===== src/rtl/link_pkg.sv =====
// Shared types and defaults for the receive side of the two-board game link.
package link_pkg;

    localparam int POWER_W_DEFAULT = 5;

    typedef enum logic {
        IDLE  = 1'b0,
        THROW = 1'b1
    } link_rx_state_t;

endpackage


===== src/rtl/link_sync_filter.sv =====
// Two-flop synchroniser followed by a stability filter: the output only follows the
// synchronised input once it has held a new value for STABLE_CYCLES cycles.
module link_sync_filter #(
    parameter int W             = 1,
    parameter int STABLE_CYCLES = 4
) (
    input  logic         clk,
    input  logic         rst,
    input  logic [W-1:0] din,
    output logic [W-1:0] dout,
    output logic         settled
);

    localparam int CW = $clog2(STABLE_CYCLES + 1);
    localparam logic [CW-1:0] CNT_MAX = CW'(STABLE_CYCLES);

    logic [W-1:0]  s1;
    logic [W-1:0]  s2;
    logic [W-1:0]  held;
    logic [1:0]    prime;
    logic [CW-1:0] cnt;
    logic [CW-1:0] cnt_next;

    // cnt is the number of consecutive cycles s2 has held its present value.
    // Counting waits until the synchroniser holds real samples, not reset zeros.
    always_comb begin
        cnt_next = cnt;
        if (prime[1]) begin
            if (s2 != held) begin
                cnt_next = CW'(1);
            end else if (cnt != CNT_MAX) begin
                cnt_next = cnt + 1'b1;
            end
        end
    end

    always_ff @(posedge clk) begin
        if (rst) begin
            s1      <= '0;
            s2      <= '0;
            held    <= '0;
            prime   <= '0;
            cnt     <= '0;
            dout    <= '0;
            settled <= 1'b0;
        end else begin
            s1    <= din;
            s2    <= s1;
            held  <= s2;
            prime <= {prime[0], 1'b1};
            cnt   <= cnt_next;
            if (cnt_next == CNT_MAX) begin
                settled <= 1'b1;
                if (s2 != dout) begin
                    dout <= s2;
                end
            end
        end
    end

endmodule


===== src/rtl/link_rx.sv =====
// Receive side of the game link: filters the peer's raw lines and turns throw-flag
// edges into throw_start / throw_end events with the throw power latched.
module link_rx
    import link_pkg::*;
#(
    parameter int STABLE_CYCLES = 4,
    parameter int POWER_W       = POWER_W_DEFAULT
) (
    input  logic               clk,
    input  logic               rst,
    input  logic               in_player1_ready,
    input  logic               in_player2_ready,
    input  logic [POWER_W-1:0] in_power,
    input  logic               in_throw_flag,
    output logic               player1_ready,
    output logic               player2_ready,
    output logic [POWER_W-1:0] power,
    output logic               power_valid,
    output logic               throw_start,
    output logic               throw_end,
    output logic               throw_active,
    output logic               power_mismatch
);

    logic               flag_f;
    logic [POWER_W-1:0] power_f;
    logic               p1_settled;
    logic               p2_settled;
    logic               flag_settled;
    logic               power_settled;
    logic               link_settled;

    link_sync_filter #(.W(1), .STABLE_CYCLES(STABLE_CYCLES)) u_p1 (
        .clk(clk), .rst(rst), .din(in_player1_ready),
        .dout(player1_ready), .settled(p1_settled)
    );

    link_sync_filter #(.W(1), .STABLE_CYCLES(STABLE_CYCLES)) u_p2 (
        .clk(clk), .rst(rst), .din(in_player2_ready),
        .dout(player2_ready), .settled(p2_settled)
    );

    link_sync_filter #(.W(1), .STABLE_CYCLES(STABLE_CYCLES)) u_flag (
        .clk(clk), .rst(rst), .din(in_throw_flag),
        .dout(flag_f), .settled(flag_settled)
    );

    link_sync_filter #(.W(POWER_W), .STABLE_CYCLES(STABLE_CYCLES)) u_power (
        .clk(clk), .rst(rst), .din(in_power),
        .dout(power_f), .settled(power_settled)
    );

    assign link_settled = p1_settled & p2_settled & flag_settled & power_settled;

    link_rx_state_t     state;
    logic               flag_prev;
    logic               armed;
    logic [POWER_W-1:0] power_prev;

    // A throw may only start after a qualified low flag has been seen since reset,
    // so a flag already high when the link comes up is ignored until it cycles.
    always_ff @(posedge clk) begin
        if (rst) begin
            state          <= IDLE;
            flag_prev      <= 1'b0;
            armed          <= 1'b0;
            power_prev     <= '0;
            power          <= '0;
            power_valid    <= 1'b0;
            throw_start    <= 1'b0;
            throw_end      <= 1'b0;
            throw_active   <= 1'b0;
            power_mismatch <= 1'b0;
        end else begin
            throw_start    <= 1'b0;
            throw_end      <= 1'b0;
            power_mismatch <= 1'b0;
            flag_prev      <= flag_f;
            power_prev     <= power_f;
            if (link_settled && !flag_f) begin
                armed <= 1'b1;
            end
            case (state)
                IDLE: begin
                    if (armed && flag_f && !flag_prev) begin
                        power        <= power_f;
                        power_valid  <= 1'b1;
                        throw_start  <= 1'b1;
                        throw_active <= 1'b1;
                        state        <= THROW;
                    end
                end
                THROW: begin
                    if (power_f != power_prev) begin
                        power_mismatch <= 1'b1;
                    end
                    if (!flag_f) begin
                        throw_end    <= 1'b1;
                        throw_active <= 1'b0;
                        state        <= IDLE;
                    end
                end
                default: state <= IDLE;
            endcase
        end
    end

endmodule


===== config.mk =====
export PLATFORM = ihp-sg13g2
export DESIGN_NAME = link_rx
export DESIGN_NICKNAME = d
export VERILOG_FILES = /design/src/rtl/link_pkg.sv /design/src/rtl/link_sync_filter.sv /design/src/rtl/link_rx.sv
export SDC_FILE = /design/constraint.sdc
export NUM_CORES = 1
export LEC_CHECK = 0
export ABC_AREA = 1
export BUFFER_PORTS_ARGS = -buffer_cell sg13g2_buf_2
export CORE_MARGIN = 25
export CORE_UTILIZATION = 45
export DETAILED_ROUTE_END_ITERATION = 8
export PLACE_DENSITY = 0.75
export SETUP_SLACK_MARGIN = 0.4
export SYNTH_ARGS = -nofsm -noshare
export SYNTH_HDL_FRONTEND = slang
export SYNTH_SLANG_ARGS = --single-unit
export TNS_END_PERCENT = 50

===== constraint.sdc =====
create_clock -name clk -period 3 [get_ports clk]
set_clock_uncertainty 0.1 [all_clocks]
set_input_delay 0.45 -clock clk [delete_from_list [all_inputs] [get_ports clk]]
set_output_delay 0.45 -clock clk [all_outputs]
set_load 0.01 [all_outputs]

==> flow_summary.ini, run 1 <==
[timing]
fin_tns_setup_ns = 0
slew_headroom_pct = 91.25
hold_viol_final = 0
worst_pin_slew_ns = 0.2195
rsz0062_at_grt = false
period_minus_slack_ns = 1.388
max_freq_mhz = 720.6
drv_fanout = 1
slew_violations = 0
setup_violations = 0
finalCritPeriodShare_pct = 46.26

[placement]
placed_cell_area_sq_um = 5895
portBuffers = 21
dp_hpwl_um = 5593
gp_congestion = 0.4658
dp.cells = 374

[setup_path]
reg2reg_setup_slack_ns = 1.61
reg2reg_from = u_p1.prime[1]
cp_data_required_time_ns = 3.12
crit_type = flip-flop to flip-flop
crit_top_cell = nand2_2
r2r_end = u_power.dout[4]
critPathSlowestCell = dfrbpq_1
worstPathMaxFanout = 8
r2r_cells = 9
end_kind = flip-flop
cpPeakStageDelay_ns = 0.30
arrival_ns = 1.50
crit_chain = nand2_2 -> inv_2 -> nand2_2 -> xnor2_1 -> nor2_2 -> nor2b_2 -> nand2_2 -> nand2_1 -> nor2b_2
critPathLaunchType = flip-flop

[grt]
grt_pass1_vias = 2031
grt_start_max_net_pins = 17
grt_antenna_before_repair = 0
globalRouteOverflowTotal = 0
grt_pass1_wl_um = 12300
grt_use_total_pct = 4.638

[power]
ir_drop_mv = 2.661
p_leak_nw = 343.3
total_power_mw = 1.990
power_density_nw_per_um2 = 313.3

[detailed_routing]
wl_per_cell_um = 18.58
vias = 1955
drtAntennaViolNets = 0
wl_um = 7488
viasPerCell = 4.851
drc_errors = 0
dr.pass1.iters = 4
dr.first_iter.drc_count = 101

[clock_network]
cts_resized = 0
clkSlewWorstSetupHoldPaths_ns = 0.03
clk_latency_ns = 0.33
cts_setup_buffers = 0
htree_levels = 4
cts_buffers = 17
cts_hold_buf = 0
clkSinkCount = 68
cts_tree = done
clockBufferDepth = 2
cts_root_buffer = buf_4

[final_layout]
antenna_cells = 0
nets = 403
final_area_sq_um = 6352
drive_gt1_share_pct = 11.91
final_cell_mix = dfrbpq_1 (68), tiehi (68), inv_1 (44)
layout.cells.non_filler = 403
areaGrowthSynthToFinish_pct = 21.86

[floorplan]
fp.dieH_um = 157.6
tap_cells = 0
core_sq_um = 11330
die_area_sq_um = 24850
dieWidth_um = 157.6
rows = 28
io_pins = 22
start_util_pct = 46.01

[synth]
yosysTopAreaCell = dfrbpq_1
synthesis.area_sq_um = 5213
ys_seq_area_share_pct = 63.91
syn_area_per_cell_sq_um = 18.29
yosys_warnings = 1
syn_inst = 285
yosys_register_bits = 68
ys.flop_type = dfrbpq_1
synth_top_area_share_pct = 63.91
synth_cell_types = 26
ys_top_cells_by_area = dfrbpq_1 (64%), nor2b_1 (4.4%), nand2_1 (4.2%)

[min_path]
hp-class = flip-flop to flip-flop
holdPathEnd = u_power.s2[0]
hold_depth = 1
hp-start = u_power.s1[0]

[run]
drv_cap = 0

[run_status]
status = complete, but fails checks
violations = fanout limit
-- per-stage QoR --
stage          hold WS [ns]  setup slack, ns  util (%)
6_report             0.1580            1.612     56.07
5_1_grt              0.1271            1.479     56.07
4_1_cts              0.1502            1.593     56.07
3_5_place_dp         0.1503            1.633     52.03
3_3_place_gp         0.1479            1.663     52.03
2_1_floorplan        0.1464            1.891         -
-- registers in the layout (all words and copies together), names as in the netlist, 3 cells and up --
signal,count
power,5
power_prev,5
u_power.dout,5
u_power.held,5
u_power.s1,5
u_power.s2,5
u_flag.cnt,3
u_p1.cnt,3
u_p2.cnt,3
u_power.cnt,3
-- worst max path at each step --
stage	endpoint	start	depth (start not counted)	slack (ns)
after floorplan	u_power.dout[4]	u_p1.prime[1]	9	1.89
after global placement	u_p2.cnt[2]	rst	5	1.66
after detailed placement	u_power.dout[0]	u_p1.prime[1]	9	1.63
after CTS	u_power.dout[0]	u_p1.prime[1]	9	1.59
after global routing	u_power.dout[4]	u_p1.prime[1]	9	1.48
final	u_power.dout[4]	u_p1.prime[1]	9	1.61
-- cell families (layout without fill, tap and decap cells) --
logic type	after synthesis	in the layout	share of synthesized area [%]
and+or+nand+nor	115	115	18.73
DFF	68	68	63.91
AOI/OAI and AO/OA	42	42	7.654
buffers and inverters	42	93	4.769
xor gates and xnor gates	16	16	4.455
other	1	68	0.1392
muxes	1	1	0.3481
-- Yosys cell counts, types with 3 or more instances --
cell type / instances
a22oi_1: 5
nand3_1: 5
o21ai_1: 13
nor2_1: 26
nand2_2: 3
nor2b_2: 5
nor2b_1: 25
inv_1: 32
xor2_1: 7
nand2b_1: 7
buf_1: 8
a21oi_1: 22
nand2_1: 30
xnor2_1: 9
nor3_1: 3
and2_1: 5
nand4_1: 4
dfrbpq_1: 68
-- metal layers --
| metal | global-route usage (%) | routed length (um) | vias to the layer above |
|---|---|---|---|
| Metal4 | 0 | 126 | 0 |
| Metal1 | - | - | 1120 |
| Metal3 | 6.540 | 2780 | 38 |
| Metal2 | 12.75 | 4581 | 797 |
| Metal5 | 0 | 0 | - |
-- worst max-delay path, delay by kind of cell, from the launching register on --
family | cells | cell delay (ns)
xor gates and xnor gates | 1 | 0.12
and+or+nand+nor | 7 | 0.70
DFF | 1 | 0.30
buffers and inverters | 1 | 0.05
-- cell type report --
cell class / instances / area (sq um)
Fill cell: 610 / 4977
Clock buffer: 17 / 391.9
Inverter: 33 / 181.4
Clock inverter: 12 / 65.32
Tie cell: 68 / 493.5
Sequential cell: 68 / 3331
Timing Repair Buffer: 31 / 263.1
Multi-Input combinational cell: 174 / 1626
-- power by group --
group          switching (mW)  internal (mW)
Combinational          0.0394         0.0245
Sequential            0.00799           1.25
Clock                   0.255          0.414
(Power assumes the default switching activity.)
==> run 2: changes to the inputs <==
ABC_AREA = 0   (was 1)
PLACE_DENSITY = 0.78   (was 0.75)
clock period = 1.2 ns   (was 3 ns; I/O delays follow)
==> flow_summary.ini, run 2 <==
[final_layout]
antenna_cells = 0
drive_gt1_share_pct = 18.51
layout_commonest_cell = tiehi
final_area_sq_um = 6853
final_cell_mix = tiehi (68), dfrbpq_1 (60), nor2b_1 (33)
n_fill_cell = 550
multi_input_area_sq_um = 1713
register_area_sq_um = 3346
areaGrowthSynthToFinish_pct = 33.18
nets = 416
layout.cells.non_filler = 416

[synth]
yosys-top-cells-count = dfrbpq_1 (68), nor2b_1 (33), a21oi_1 (26)
yosysTopAreaCell = dfrbpq_1
synthesis.area_sq_um = 5146
synth.most_common_cell = dfrbpq_1
syn_inst = 261
yosys_warnings = 1
ys_top_cells_by_area = dfrbpq_1 (65%), nor2b_1 (5.8%), a21oi_1 (4.6%)
ys_seq_area_share_pct = 64.74
syn_area_per_cell_sq_um = 19.72
ys.flop_type = dfrbpq_1
synth_top_area_share_pct = 64.74
synth_cell_types = 23
yosys_register_bits = 68

[placement]
portBuffers = 21
placed_cell_area_sq_um = 5910
dp.cells = 355
gp_congestion = 0.4917
dp_hpwl_um = 5115

[grt]
globalRouteOverflowTotal = 0
grt_pass1_vias = 2036
grt_antenna_before_repair = 0
grt_use_total_pct = 4.637
grt_start_max_net_pins = 17
grt_pass1_wl_um = 12490

[run_status]
status = complete, but fails checks
violations = fanout limit

[timing]
setup_violations = 0
slew_headroom_pct = 92.20
slew_violations = 0
period_minus_slack_ns = 1.045
hold_viol_final = 0
finalCritPeriodShare_pct = 87.12
whs_ns = 0.007561
fin_tns_setup_ns = 0
max_freq_mhz = 956.6
rsz0062_at_grt = true
drv_fanout = 1
worst_pin_slew_ns = 0.1956

[floorplan]
start_util_pct = 47.53
rows = 27
core_sq_um = 10830
die_area_sq_um = 24630
io_pins = 22
tap_cells = 0
fp.dieH_um = 156.9
dieWidth_um = 156.9

[clock_network]
clockBufferDepth = 2
clk_latency_ns = 0.33
cts_tree = done
clkSinkCount = 68
cts_buffers = 17
clkSlewWorstSetupHoldPaths_ns = 0.03
cts_root_buffer = buf_4
htree_levels = 4

[detailed_routing]
dr.pass1.iters = 4
dr.first_iter.drc_count = 106
drc_errors = 0
viasPerCell = 4.767
wl_per_cell_um = 18.12
wl_um = 7536
vias = 1983
drtAntennaViolNets = 0

[setup_path]
critPathLaunchType = flip-flop
crit_type = flip-flop to flip-flop
crit_chain = xnor2_1 -> nand3_1 -> nor3_2 -> buf_1 -> o21ai_1 -> a21oi_1
crit_end = u_power.cnt[1]
end_kind = flip-flop
reg2reg_setup_slack_ns = 0.15
path_buf_inv = 1
path_depth = 6
critPathSlowestCell = dfrbpq_2
reg2reg_from = u_power.s2[2]
cp_top_family = simple AND/OR/NAND/NOR gates
cp_data_required_time_ns = 1.30
worstPathMaxFanout = 3
r2r_cells = 6
arrival_ns = 1.15
r2r_end = u_power.cnt[1]
startpoint = u_power.s2[2]
cpPeakStageDelay_ns = 0.19

[power]
power_density_nw_per_um2 = 729.0
p_leak_nw = 288.1
ir_drop_mv = 6.309

[run]
drv_cap = 0

[min_path]
hp-class = input port to flip-flop
run 2: cell count changes after synthesis, sizes merged, moves of 5 or more:
| cell | before | now |
|---|---|---|
| nand2 | 33 | 13 |
| inv | 33 | 17 |
| mux2 | 1 | 10 |
| nor2 | 27 | 18 |
| nand2b | 7 | 12 |
run 2: worst min path at each step:
stage	start	slack, ns	cells past startpoint	endpoint
after global placement	u_p1.s1	0.15	1	u_p1.s2
after global routing	rst	0.01	2	u_power.prime[0]
after CTS	rst	-0.08	2	power_prev[2]
after floorplan	u_flag.s1	0.15	1	u_flag.s2
final	rst	0.008	2	u_power.prime[0]
after detailed placement	u_p1.s1	0.15	1	u_p1.s2
run 2: cell type report:
| class | count | share of cell area (%) |
|---|---|---|
| Sequential cell | 68 | 48.82 |
| Multi-Input combinational cell | 164 | 24.99 |
| Timing Repair Buffer | 70 | 10.93 |
| Tie cell | 68 | 7.201 |
| Clock buffer | 17 | 5.719 |
| Inverter | 17 | 1.377 |
| Clock inverter | 12 | 0.9531 |
run 2: metrics by stage:
stage,util [%],power (mW),worst slack [ns]
after floorplan,-,3.271,0.2193
after global placement,54.58,3.298,0.1453
after detailed placement,54.58,3.305,0.1159
after CTS,62.01,5.011,0.1332
after global routing,63.30,5.174,0.1207
final,63.30,4.996,0.1546
run 2: where the power goes:
group / internal, mW / switching (mW)
combinational: 0.0949 / 0.0943
sequential: 3.12 / 0.0224
clock: 1.03 / 0.628
run 2: worst reg2reg max path, delay by kind of cell (launching register included):
kind                   cells  stage delay (ns)
flip-flops                 1             0.19
XOR/XNOR                   1             0.09
buffers and inverters      1             0.14
AND/OR/NAND/NOR            2             0.22
AO/OA/AOI/OAI              2             0.18
run 2: per-layer routing:
metal	vias up	wire length (um)	global-route usage, %
Metal2	800	4376	12.40
Metal5	-	0	0
Metal1	1135	-	-
Metal4	0	233	0.2254
Metal3	48	2926	6.631
run 2: logic make-up (layout without fill, tap and decap cells):
group | after synthesis | in the layout | share of synthesized area, %
and+or+nand+nor | 96 | 96 | 16.11
xor gates and xnor gates | 15 | 15 | 4.231
DFF | 68 | 68 | 64.74
buffers and inverters | 28 | 116 | 3.526
muxes | 10 | 10 | 3.526
other | 1 | 68 | 0.1410
AOI/OAI and AO/OA | 43 | 43 | 7.719
run 2: timing repair:
item,4_1_cts,5_1_grt
resized for setup,14,18
setup buffers,19,4
endpoints found under the setup margin,44,46
hold buffers,8,1
hold endpoints to repair,13,5
pin swaps,14,16
==> run 3: changes to the inputs <==
clock period = 0.91 ns   (was 1.2 ns; I/O delays follow)
==> flow_summary.ini, run 3 (synthesis gave the netlist of run 2 again) <==
[run]
drv_cap = 0

[floorplan]
rows = 27
die_area_sq_um = 24630
fp.dieH_um = 156.9
io_pins = 22
dieWidth_um = 156.9
start_util_pct = 47.53
core_sq_um = 10830
tap_cells = 0

[setup_path]
end_kind = flip-flop
r2r_end = u_power.dout[4]
crit_chain = buf_1 -> nor2_1 -> nor2b_1 -> o21ai_1 -> buf_4 -> mux2_1
cpPeakStageDelay_ns = 0.22
path_buf_inv = 2
worstPathMaxFanout = 7
crit_type = flip-flop to flip-flop
critPathSlowestCell = dfrbpq_2
cp_data_required_time_ns = 1.02
reg2reg_from = u_p1.prime[1]
r2r_cells = 6
critPathLaunchType = flip-flop
arrival_ns = 1.15
cp_top_family = buffers and inverters
reg2reg_setup_slack_ns = -0.12

[timing]
setup_slack_ns = -0.1224
setup_violations = 17
rsz0062_at_grt = true
slew_violations = 0
hold_viol_final = 10
finalCritPeriodShare_pct = 113.4
drv_fanout = 1
max_freq_mhz = 968.7
worst_pin_slew_ns = 0.1916
fin_tns_setup_ns = -1.464
slew_headroom_pct = 92.36
period_minus_slack_ns = 1.032
whs_ns = -0.1457

[clock_network]
htree_levels = 4
cts_root_buffer = buf_4
cts_tree = done
clkSinkCount = 68
clockBufferDepth = 2
cts_buffers = 17
clkSlewWorstSetupHoldPaths_ns = 0.03
clk_latency_ns = 0.33

[power]
total_power_mw = 6.654
power_density_nw_per_um2 = 929.6
ir_drop_mv = 7.372
p_leak_nw = 279.0

[final_layout]
fin_util_pct = 66.11
layout_commonest_cell = tiehi
drive_gt1_share_pct = 25.34
final_cell_mix = tiehi (68), buf_1 (50), dfrbpq_1 (49)
multi_input_area_sq_um = 1798
register_area_sq_um = 3366
nets = 439
layout.cells.non_filler = 442
antenna_cells = 0
n_fill_cell = 502
areaGrowthSynthToFinish_pct = 39.10
final_area_sq_um = 7158

[grt]
grt_pass1_vias = 2092
globalRouteOverflowTotal = 0
grt_antenna_before_repair = 0
grt_use_total_pct = 4.748
grt_pass1_wl_um = 12680
grt_start_max_net_pins = 17

[min_path]
holdPathEnd = u_flag.s1
hp-class = input port to flip-flop
hp-start = in_throw_flag
hold_depth = 2

[detailed_routing]
viasPerCell = 4.697
dr.first_iter.drc_count = 140
vias = 2076
drc_errors = 0
wl_um = 8103
dr.pass1.iters = 4
wl_per_cell_um = 18.33
drtAntennaViolNets = 0

[placement]
dp_hpwl_um = 5454
pre_cts_slack_ns = -0.1084
dp.cells = 382
placed_cell_area_sq_um = 6162
portBuffers = 21
gp_congestion = 0.4862

[run_status]
violations = hold timing, fanout limit, setup timing
status = complete, but fails checks
==> run 3: cell types whose count changed in the layout (fill, tap and decap cells not counted), moves of 4 or more <==
cell and delta:
a21oi_1 -9, nor2b_2 +4, dfrbpq_1 -11, buf_1 +23
nor2b_1 -4, a21oi_2 +9, dfrbpq_2 +11, dlygate4sd3_1 -4
buf_2 +4
==> run 3: layout make-up <==
class	instances	area share, %
multi-input cells	164	25.12
inverters	17	1.318
tie cells	68	6.895
flip-flops and latches	68	47.02
repair buffers	93	12.95
clock buffers	20	5.779
clock inverters	12	0.9125
==> run 3: worst max-delay path by stage <==
| stage | start | end | slack, ns | depth (start not counted) |
|---|---|---|---|---|
| floorplan | u_power.s2[4] | u_power.dout[0] | -0.07 | 6 |
| global placement | u_power.s2[2] | u_power.dout[2] | -0.08 | 6 |
| detailed placement | u_power.s2[1] | u_power.dout[4] | -0.11 | 6 |
| CTS | u_power.s2[2] | u_power.dout[4] | -0.13 | 6 |
| global route | u_power.s2[4] | u_power.cnt[1] | -0.18 | 6 |
| finish | u_p1.prime[1] | u_power.dout[4] | -0.12 | 6 |
==> run 3: repair_timing <==
item | 4_1_cts | 5_1_grt
resized for setup | 25 | 33
setup buffers | 18 | 5
hold buffers | 2 | 3
endpoints found under the hold margin | 15 | 13
setup endpoints to repair | 62 | 64
pin swaps | 14 | 11
==> run 3: per-layer routing <==
metal | track usage (%) | up-vias | routed length (um)
Metal1 | - | 1182 | -
Metal2 | 12.92 | 842 | 4819
Metal4 | 0.1127 | 0 | 273
Metal3 | 6.703 | 52 | 3011
Metal5 | 0 | - | 0
==> run 3: power breakdown <==
| group | internal (mW) | switching, mW |
|---|---|---|
| clock | 1.40 | 0.845 |
| combinational | 0.124 | 0.139 |
| sequential | 4.12 | 0.0262 |
| total | 5.64 | 1.01 |
